$ cat src/rtl/div_32_iter.sv
// Iterative signed divider using restoring division, one quotient bit per clock.
// A start pulse from any state restarts the operation; RDY pulses once, WIDTH+1 edges after start.
module div_32_iter #(
  parameter int WIDTH = 32
) (
  input  logic             clock,
  input  logic             reset_n,
  input  logic             ctrl_DIV,
  input  logic [WIDTH-1:0] data_operandA,
  input  logic [WIDTH-1:0] data_operandB,
  output logic [WIDTH-1:0] data_result,
  output logic             data_exception,
  output logic             data_resultRDY
);

  localparam int CW = (WIDTH > 1) ? $clog2(WIDTH) : 1;
  localparam logic [CW-1:0] LAST_CNT = CW'(WIDTH - 1);

  typedef enum logic [1:0] {
    ST_IDLE = 2'd0,
    ST_RUN  = 2'd1,
    ST_DONE = 2'd2
  } state_t;

  state_t           r_state;
  logic [CW-1:0]    r_cnt;
  logic [WIDTH:0]   r_rem;
  logic [WIDTH:0]   r_divisor;
  logic [WIDTH-1:0] r_quo;
  logic             r_sign_q;
  logic             r_divzero;
  logic [WIDTH-1:0] r_result;
  logic             r_exception;
  logic             r_rdy;

  logic [WIDTH:0]   w_abs_a;
  logic [WIDTH:0]   w_abs_b;
  logic [WIDTH:0]   w_rem_sh;
  logic [WIDTH:0]   w_rem_nx;
  logic             w_ge;
  logic [WIDTH-1:0] w_quo_neg;

  // Operand magnitudes and one restoring step; r_quo shifts the dividend out of its MSB
  // while the new quotient bits shift in at the LSB.
  always_comb begin
    w_abs_a   = {1'b0, data_operandA};
    w_abs_b   = {1'b0, data_operandB};
    w_rem_sh  = {r_rem[WIDTH-1:0], r_quo[WIDTH-1]};
    w_ge      = (w_rem_sh >= r_divisor);
    w_rem_nx  = w_rem_sh;
    w_quo_neg = ~r_quo + {{(WIDTH-1){1'b0}}, 1'b1};
    if (data_operandA[WIDTH-1]) begin
      w_abs_a = ~{1'b1, data_operandA} + {{WIDTH{1'b0}}, 1'b1};
    end else begin
      w_abs_a = {1'b0, data_operandA};
    end
    if (data_operandB[WIDTH-1]) begin
      w_abs_b = ~{1'b1, data_operandB} + {{WIDTH{1'b0}}, 1'b1};
    end else begin
      w_abs_b = {1'b0, data_operandB};
    end
    if (w_ge) begin
      w_rem_nx = w_rem_sh - r_divisor;
    end else begin
      w_rem_nx = w_rem_sh;
    end
  end

  // Control FSM and datapath registers; a start pulse overrides whatever is in flight.
  always_ff @(posedge clock or negedge reset_n) begin
    if (!reset_n) begin
      r_state     <= ST_IDLE;
      r_cnt       <= {CW{1'b0}};
      r_rem       <= {(WIDTH+1){1'b0}};
      r_divisor   <= {(WIDTH+1){1'b0}};
      r_quo       <= {WIDTH{1'b0}};
      r_sign_q    <= 1'b0;
      r_divzero   <= 1'b0;
      r_result    <= {WIDTH{1'b0}};
      r_exception <= 1'b0;
      r_rdy       <= 1'b0;
    end else if (ctrl_DIV) begin
      r_state     <= ST_RUN;
      r_cnt       <= {CW{1'b0}};
      r_rem       <= {(WIDTH+1){1'b0}};
      r_divisor   <= w_abs_b;
      r_quo       <= w_abs_a[WIDTH-1:0];
      r_sign_q    <= data_operandA[WIDTH-1] ^ data_operandB[WIDTH-1];
      r_divzero   <= (data_operandB == {WIDTH{1'b0}});
      r_result    <= {WIDTH{1'b0}};
      r_exception <= 1'b0;
      r_rdy       <= 1'b0;
    end else begin
      case (r_state)
        ST_IDLE: begin
          r_rdy <= 1'b0;
        end
        ST_RUN: begin
          r_rem <= w_rem_nx;
          r_quo <= {r_quo[WIDTH-2:0], w_ge};
          r_cnt <= r_cnt + {{(CW-1){1'b0}}, 1'b1};
          r_rdy <= 1'b0;
          if (r_cnt == LAST_CNT) begin
            r_state <= ST_DONE;
          end else begin
            r_state <= ST_RUN;
          end
        end
        ST_DONE: begin
          // A zero divisor still runs the full iteration so latency stays fixed.
          if (r_divzero) begin
            r_result    <= {WIDTH{1'b0}};
            r_exception <= 1'b1;
          end else begin
            r_result    <= r_sign_q ? w_quo_neg : r_quo;
            r_exception <= 1'b0;
          end
          r_rdy   <= 1'b1;
          r_state <= ST_IDLE;
        end
        default: begin
          r_state <= ST_IDLE;
          r_rdy   <= 1'b0;
        end
      endcase
    end
  end

  assign data_result    = r_result;
  assign data_exception = r_exception;
  assign data_resultRDY = r_rdy;

endmodule
$ cat config.mk
export PLATFORM = ihp-sg13g2
export DESIGN_NAME = div_32_iter
export DESIGN_NICKNAME = d
export VERILOG_FILES = /design/src/rtl/div_32_iter.sv
export SDC_FILE = /design/constraint.sdc
export NUM_CORES = 1
export LEC_CHECK = 0
export ABC_AREA = 1
export BUFFER_PORTS_ARGS = -buffer_cell sg13g2_buf_2
export CORE_MARGIN = 22
export CORE_UTILIZATION = 29
export DETAILED_ROUTE_END_ITERATION = 8
export PLACE_DENSITY = 0.47
export RECOVER_POWER = 100
export REMOVE_ABC_BUFFERS = 1
export SLEW_MARGIN = 20
export SYNTH_ARGS = -nofsm -noshare
export SYNTH_HDL_FRONTEND = slang
export SYNTH_SLANG_ARGS = --single-unit
export TNS_END_PERCENT = 100
$ cat constraint.sdc
create_clock -name clock -period 3.5 [get_ports clock]
set_clock_uncertainty 0.05 [all_clocks]
set_input_delay 0.35 -clock clock [delete_from_list [all_inputs] [get_ports clock]]
set_output_delay 0.35 -clock clock [all_outputs]
set_load 0.005 [all_outputs]
==> impl_metrics.ini, run 1 <==
[yosys]
yosys_warnings = 1
ys_types = 30
syn_avg_cell_area_um2 = 13.2
synth_ff_type = dfrbpq_1
synth_cells = 1222
synth_area_leaders = dfrbpq_1, o21ai_1, a21oi_1
ys_seq_area_frac = 0.421
yosys.area.top_type = dfrbpq_1
yosysTopAreaCellShare = 0.421
syn-cell-area_um2 = 16200
ys_ff_latch = 139

[finish]
postLayoutCoreUtil = 0.346
drive_gt1_frac = 0.117
insertedDiodeCount = 0
area.growth.synth_to_final_pct = 18.1
fin_nets = 1510

[worst_hold_path]
min_path_cells = 3
min_to = r_divisor[8]
min_from = data_operandB[8]
hp-class = primary input to register

[sta]
drv_fanout = 1
fmax_mhz = 316
setup_violations = 0
fin_crit_sh = 0.905
layout_min_cycle_time_ps = 3170
hold_viol = 0
drv_slew = 0
rsz0062_at_grt = true
setup_tns_ps = 0
worstMarginPinSlew_ps = 737
max-slew-margin-rel = 0.706
hold-worst-slack_ps = 151

[critical_path]
cp_slowest_cell = dfrbpq_2
rr_startpoint = r_quo[0]
timing.rr.end = data_result[31]
crit_fanout = 5
cp_common_cell = nor2_2
cp_slowest_stage_delay_ps = 200
r2r_slack_ps = 330
cp-start-kind = register
critPathArrivalTime_ps = 3350
rr_worst_depth = 32
end_kind = register
setup.worst_path.class = register to register
worstPathRequired_ps = 3690

[clock_network]
clockBufferDepth = 3
htree_levels = 5
cts.sinks = 139
clk_pin_slew_ps = 30
cts_buffers = 49
clock_latency_ps = 370
hold_buffers = 0
cts_tree = done
clockRootBuffer = buf_8

[drt]
wl_per_cell_um = 23.8
via_per_inst = 5.72
finalWirelength_um = 34600
wl_metal4_um = 270
wl_metal3_um = 16700
route.detailed.drc = 0
drtAntennaViolNets = 0
vias = 8303
drtPass1Iterations = 4
dr.first_iter.drc_count = 308
drt-metal2-wl_um = 17600

[floorplan]
core_um2 = 55200
die_width_um = 280
initial_utilization = 0.293
io_pins = 101
rows = 62
die_area_um2 = 78500
tap-cell-count = 0
die_h_um = 280

[grt]
grt_max_degree = 17
grt_util_metal2 = 0.135
grt_busiest_layer = Metal2
metal3_usage = 0.102
grt.overflow.total = 0
grt_pass1_vias = 8584
grtUsagemetal4 = 0
grt_usage = 0.0586
antenna_found_initial = 0
grt_pass1_wl_um = 54500

[pwr]
leakage_nw = 2330
powerDensity_nw_per_um2 = 296
ir_worst_vdd_mv = 19.7

[run_status]
violations = max-fanout violations
status = finished with violations

[place]
hpwl_um = 27100
io_buffer_count = 100
gp_congestion = 0.504

[run]
max-cap-violations = 0
[stage by stage]
stage          std cells  total power [mW]  area [µm²]  setup slack, ps
6_report            1452              5.66       19100              333
5_1_grt             1452              5.95       19100            -10.7
4_1_cts             1429              5.67       19000              208
3_5_place_dp        1369              3.67       17400             97.3
3_3_place_gp        1369              3.67       17400             95.2
2_1_floorplan       1166              3.34       15700              582
[Yosys cell counts, types with 5 or more instances]
cell type,number
nand2_1,165
nor2_1,165
o21ai_1,156
dfrbpq_1,139
a21oi_1,133
inv_1,124
nand3_1,77
xnor2_1,63
buf_1,50
nand2b_1,34
xor2_1,25
nor2_2,16
nor3_1,15
nor2b_1,11
inv_2,8
nor3_2,8
or2_1,5
[critical path, delay by kind of cell (launching register included)]
kind	cells	cell delay [ps]
buf+inv	6	250
simple gates	23	2300
flops	1	200
compound gates	3	240
[registers in the layout (all words and copies together) (netlist names)]
signal and flops:
r_rem 32, r_quo 32, r_cnt 5, r_divisor 32
data_exception 1, r_divzero 1, data_result 32, data_resultRDY 1
r_state 2, r_sign_q 1
[logic make-up after synthesis]
group                  count (synthesis)  share of synthesized area
buffers and inverters                188                     0.0738
flip-flops                           139                      0.421
AND/OR/NAND/NOR                      509                      0.257
AO/OA/AOI/OAI                        298                      0.169
XOR/XNOR                              88                     0.0790
[worst max-delay path by stage]
stage	startpoint	endpoint	slack [ps]	depth (start not counted)
floorplan	data_operandA[0]	r_quo[29]	580	29
global route	data_operandB[2]	r_divisor[30]	-10	33
detailed placement	data_operandA[0]	r_quo[29]	100	30
finish	r_quo[0]	data_result[31]	330	32
CTS	r_quo[0]	data_result[31]	210	32
global placement	data_operandA[0]	r_quo[31]	100	29
[routing by layer]
layer	vias to the layer above	part of all wire
Metal5	-	0
Metal4	0	0.0078
Metal3	61	0.48
Metal2	3726	0.51
Metal1	4516	-
[cells in the final DEF, fill, tap and decap left out]
cell type	n
or2_1	5
buf_16	16
nor4_1	1
inv_1	135
buf_1	151
nand2b_2	1
a21oi_1	133
o21ai_1	156
nand2_2	8
nor2_1	163
xnor2_1	63
or3_1	1
dfrbpq_2	1
nand3_1	77
xor2_1	25
nor2b_1	11
nor4_2	1
buf_8	35
nand2_1	160
nor3_1	17
a21oi_2	3
and2_1	2
a22oi_1	2
nor2_2	18
nor3_2	6
or4_1	1
nand2b_1	34
nand3b_1	3
a21o_1	4
inv_2	8
dfrbpq_1	138
buf_2	73
[timing repair]
item | in CTS | in global routing
gates resized for setup | 0 | 13
hold endpoints to repair | 0 | 0
setup endpoints to repair | 0 | 37
setup buffers | 0 | 23
[where the power goes]
part	internal, mW	switching (mW)
logic	0.451	0.624
registers	2.47	0.141
clock network	1.36	0.609
[layout make-up]
| type | count | area [µm²] |
|---|---|---|
| clock inverter | 11 | 59.9 |
| inverter | 132 | 733 |
| sequential | 139 | 6810 |
| clock buffer | 49 | 1500 |
| timing repair buffer | 226 | 1810 |
| multi-input combinational | 895 | 8180 |
| fill | 3732 | 36100 |
No activity file was read; power rests on OpenSTA's default activity.
==> run 2, diff against run 1 <==
--- a/config.mk
+++ b/config.mk
@@ -6,10 +6,10 @@
 export NUM_CORES = 1
 export LEC_CHECK = 0
 export ABC_AREA = 1
-export BUFFER_PORTS_ARGS = -buffer_cell sg13g2_buf_2
 export CORE_MARGIN = 22
 export CORE_UTILIZATION = 29
 export DETAILED_ROUTE_END_ITERATION = 8
+export DONT_BUFFER_PORTS = 1
 export PLACE_DENSITY = 0.47
 export RECOVER_POWER = 100
 export REMOVE_ABC_BUFFERS = 1
==> constraint.sdc (replaced) <==
create_clock -name clock -period 2.75 [get_ports clock]
set_clock_uncertainty 0.05 [all_clocks]
set_input_delay 0.275 -clock clock [delete_from_list [all_inputs] [get_ports clock]]
set_output_delay 0.275 -clock clock [all_outputs]
set_load 0.05 [all_outputs]
==> run 2 against run 1 <==
The run ends with negative hold slack, max-fanout violations, negative setup slack unresolved. Register-to-register slack lost 630 ps. Total power grew 38%. First-iteration DRC count is 9.7% lower. Design area increased by 11%. Sequential cell count is the same. Die area did not move. Sequential power increased by 27%. Via count increased by 8.1%. Critical endpoint unchanged. Largest power group unchanged.
==> impl_metrics.ini, run 2 (synthesized netlist as in run 1, its figures left out) <==
[clock_network]
clockBufferDepth = 3
cts_buffers = 49
clk_pin_slew_ps = 30
clock_latency_ps = 380
htree_levels = 5
cts.sinks = 139
clockRootBuffer = buf_8
cts_tree = done

[drt]
wl_per_cell_um = 24.4
vias = 8975
via_per_inst = 5.61
drtAntennaViolNets = 0
finalWirelength_um = 39100
route.detailed.drc = 0
drtPass1Iterations = 7
dr.first_iter.drc_count = 278

[finish]
postLayoutCoreUtil = 0.385
fin_cells = 1600
fill_cells = 3581
final_cell_mix = buf_1, o21ai_1, nor2_1, dfrbpq_1, inv_1
fin_nets = 1658
area.growth.synth_to_final_pct = 31.4
fin_area_um2 = 21200
register_area_um2 = 6810
final_common_cell = buf_1
drive_gt1_frac = 0.165
multi_input_area_um2 = 8670
insertedDiodeCount = 0

[floorplan]
core_um2 = 55200
die_area_um2 = 78500
die_width_um = 280
rows = 62
io_pins = 101
tap-cell-count = 0
initial_utilization = 0.293
die_h_um = 280

[place]
io_buffer_count = 0
place_inst = 1334
gp_congestion = 0.505
place_area_um2 = 17000
hpwl_um = 25100
pre_cts_slack_ps = -367

[critical_path]
cp_slowest_cell = dfrbpq_2
end_kind = register
cp-start-kind = register
timing.rr.end = data_result[31]
rr_worst_depth = 34
critPathArrivalTime_ps = 3230
r2r_slack_ps = -290
cp_common_cell = nor2_2
worstPathRequired_ps = 2940
setup.worst_path.class = register to register
crit_fanout = 2
rr_startpoint = r_quo[1]
cp_slowest_stage_delay_ps = 180

[grt]
antenna_found_initial = 0
grt_pass1_wl_um = 60200
grt_pass1_vias = 9182
grt.overflow.total = 0
grt_usage = 0.0657
grt_max_degree = 140

[sta]
max-slew-margin-rel = 0.741
worstMarginPinSlew_ps = 649
drv_slew = 0
hold-worst-slack_ps = -23.8
layout_min_cycle_time_ps = 3040
hold_viol = 31
fin_crit_sh = 1.11
setup_violations = 40
rsz0062_at_grt = true
drv_fanout = 1
setup_ws_ps = -292
fmax_mhz = 329

[run_status]
status = finished with violations
violations = negative hold slack, max-fanout violations, negative setup slack

[pwr]
power.total_mw = 7.81
powerDensity_nw_per_um2 = 368
ir_worst_vdd_mv = 5.14
leakage_nw = 2240

[worst_hold_path]
hp-class = primary input to async pin

[run]
max-cap-violations = 0
run 2: changes by cell type in the layout (fill, tap and decap cells not counted), sizes merged:
| cell | before | now |
|---|---|---|
| buf | 275 | 388 |
| dlygate4sd3 | 0 | 35 |
run 2: layout make-up:
class,instances,area share
clock buffers,49,0.0708
clock inverters,11,0.00282
inverters,132,0.0359
multi-input cells,895,0.408
flip-flops and latches,139,0.321
repair buffers,374,0.162
run 2: report_power, final:
part	switching [mW]	internal [mW]	total (mW)
Clock	0.799	1.74	2.54
Combinational	0.969	0.980	1.95
Sequential	0.182	3.14	3.32
Total	1.95	5.86	7.81
run 2: critical path, delay by kind of cell (launching register included):
kind / cells / cell delay [ps]
buffers and inverters: 8 / 420
and+or+nand+nor: 23 / 2020
AOI/OAI and AO/OA: 3 / 230
DFF: 1 / 180
run 2: repair_timing:
item	in CTS	in global routing
setup endpoints to repair	35	60
setup buffers	160	43
resized for setup	37	155
pin swaps	11	73
hold endpoints to repair	33	1
hold buffers	34	1
run 2: worst max-delay path by stage:
stage,slack (ps),to,startpoint
6_report,-290,data_result[31],r_quo[1]
5_1_grt,-530,data_result[31],r_quo[1]
4_1_cts,-60,data_result[31],r_quo[0]
3_5_place_dp,-370,r_divzero,data_operandB[2]
3_3_place_gp,-310,r_divzero,data_operandB[2]
2_1_floorplan,-90,r_rem[10],r_divisor[0]
run 2: metrics by stage:
| step | hold WS (ps) | setup TNS (ps) |
|---|---|---|
| global placement | 232 | -9260 |
| CTS | 1.01 | -182 |
| detailed placement | 232 | -11070 |
| floorplan | 220 | -2970 |
| global route | 4.46 | -16610 |
| finish | -23.8 | -2440 |
run 2: per-layer routing:
metal | track usage | vias to the layer above | wire length (µm)
Metal2 | 0.158 | 4045 | 20800
Metal1 | - | 4819 | -
Metal3 | 0.108 | 107 | 17600
Metal5 | 0 | - | 5
Metal4 | 0.00183 | 4 | 645
==> run 3, diff against run 2 <==
--- a/config.mk
+++ b/config.mk
@@ -11,7 +11,7 @@
 export DETAILED_ROUTE_END_ITERATION = 8
 export DONT_BUFFER_PORTS = 1
 export PLACE_DENSITY = 0.47
-export RECOVER_POWER = 100
+export RECOVER_POWER = 50
 export REMOVE_ABC_BUFFERS = 1
 export SLEW_MARGIN = 20
 export SYNTH_ARGS = -nofsm -noshare
==> run 3 against run 2 <==
First-iteration DRC count is 3.2% higher. Sequential cell count stayed put. Critical endpoint unchanged. Highest routed layer is now Metal4. Total power hardly changed. Non-clock buffer count stayed put. Cell count stayed put. Critical path depth stayed put. The flow still finishes with violations (negative hold slack, max-fanout violations, negative setup slack).
==> impl_metrics.ini, run 3 (synthesized netlist as in run 1, its figures left out) <==
[run_status]
status = finished with violations
violations = negative hold slack, max-fanout violations, negative setup slack

[finish]
register_area_um2 = 6810
insertedDiodeCount = 0
postLayoutCoreUtil = 0.385
final_cell_mix = buf_1, o21ai_1, nor2_1, dfrbpq_1, inv_1
multi_input_area_um2 = 8700
fin_nets = 1658
fill_cells = 3574
drive_gt1_frac = 0.169
area.growth.synth_to_final_pct = 31.6
fin_area_um2 = 21300
final_common_cell = buf_1
fin_cells = 1600

[floorplan]
die_area_um2 = 78500
die_width_um = 280
die_h_um = 280
core_um2 = 55200
tap-cell-count = 0
initial_utilization = 0.293
io_pins = 101
rows = 62

[critical_path]
cp-start-kind = register
worstPathRequired_ps = 2940
setup.worst_path.class = register to register
cp_slowest_cell = dfrbpq_2
cp_slowest_stage_delay_ps = 180
critPathArrivalTime_ps = 3230
end_kind = register
cp_common_cell = nor2_2
crit_fanout = 2

[grt]
grt.overflow.total = 0
grt_pass1_wl_um = 60200
grt_usage = 0.0657
grt_max_degree = 140
grt_pass1_vias = 9182
antenna_found_initial = 0

[sta]
layout_min_cycle_time_ps = 3040
worstMarginPinSlew_ps = 651
hold_viol = 30
setup_violations = 35
hold-worst-slack_ps = -22.6
drv_slew = 0
drv_fanout = 1
fmax_mhz = 329
fin_crit_sh = 1.11
rsz0062_at_grt = true
max-slew-margin-rel = 0.740
setup_ws_ps = -292

[drt]
drtPass1Iterations = 5
via_per_inst = 5.59
drtAntennaViolNets = 0
finalWirelength_um = 39100
dr.first_iter.drc_count = 287
vias = 8939
wl_per_cell_um = 24.4
route.detailed.drc = 0

[clock_network]
clockBufferDepth = 3
clk_pin_slew_ps = 30
cts_buffers = 49
htree_levels = 5
cts.sinks = 139
cts_tree = done
clock_latency_ps = 380
clockRootBuffer = buf_8

[run]
max-cap-violations = 0

[place]
io_buffer_count = 0
place_inst = 1334
place_area_um2 = 17000
pre_cts_slack_ps = -367
gp_congestion = 0.505
hpwl_um = 25100

[worst_hold_path]
hp-class = primary input to async pin

[pwr]
powerDensity_nw_per_um2 = 367
ir_worst_vdd_mv = 5.12
leakage_nw = 2240
-- run 3: power by group --
| part | total, mW | switching [mW] | internal (mW) |
|---|---|---|---|
| registers | 3.33 | 0.182 | 3.14 |
| clock network | 2.54 | 0.797 | 1.74 |
| logic | 1.95 | 0.969 | 0.981 |
| total | 7.81 | 1.95 | 5.86 |
-- run 3: cell type report --
type | instances | share of cell area
clock buffers | 49 | 0.0707
clock inverters | 11 | 0.00281
inverters | 132 | 0.0364
multi-input cells | 895 | 0.409
flip-flops and latches | 139 | 0.320
repair buffers | 374 | 0.161
-- run 3: metal layers --
layer	global-route usage	wire length (µm)	up-vias
Metal1	-	-	4818
Metal2	0.158	20700	4013
Metal3	0.108	17600	108
Metal4	0.00183	746	0
Metal5	0	0	-
-- run 3: metrics by stage --
stage               power (mW)  hold slack (ps)  TNS [ps]
detailed placement        4.72              232    -11070
global placement          4.71              232     -9260
CTS                       7.50             1.01      -182
floorplan                 4.25              220     -2970
finish                    7.81            -22.6     -2050
global route              8.19             4.46    -14000
-- run 3: what timing repair did --
action | 4_1_cts | 5_1_grt
hold buffers | 34 | 1
setup buffers | 160 | 43
gates cloned | 0 | 0
resized for setup | 37 | 155
pin swaps | 11 | 73
endpoints found under the hold margin | 33 | 1
setup endpoints to repair | 35 | 60
-- run 3: worst max-delay path: cells and delay by family (launching register included) --
kind | cells | cell delay [ps]
buffers and inverters | 8 | 420
AOI/OAI and AO/OA | 3 | 230
DFF | 1 | 180
and+or+nand+nor | 23 | 2020
-- run 3: worst paths after layout --
check	from	slack, ps	endpoint	cells past startpoint
max	r_quo[1]	-290	data_result[31]	34
min	reset_n	-20	r_divisor[24]	0
max reg2reg	r_quo[1]	-290	data_result[31]	34
min reg2reg	r_cnt[4]	240	r_state[1]	2
max in group asynchronous	reset_n	2540	data_result[6]	0
min in group clock	ctrl_DIV	-10	r_sign_q	2
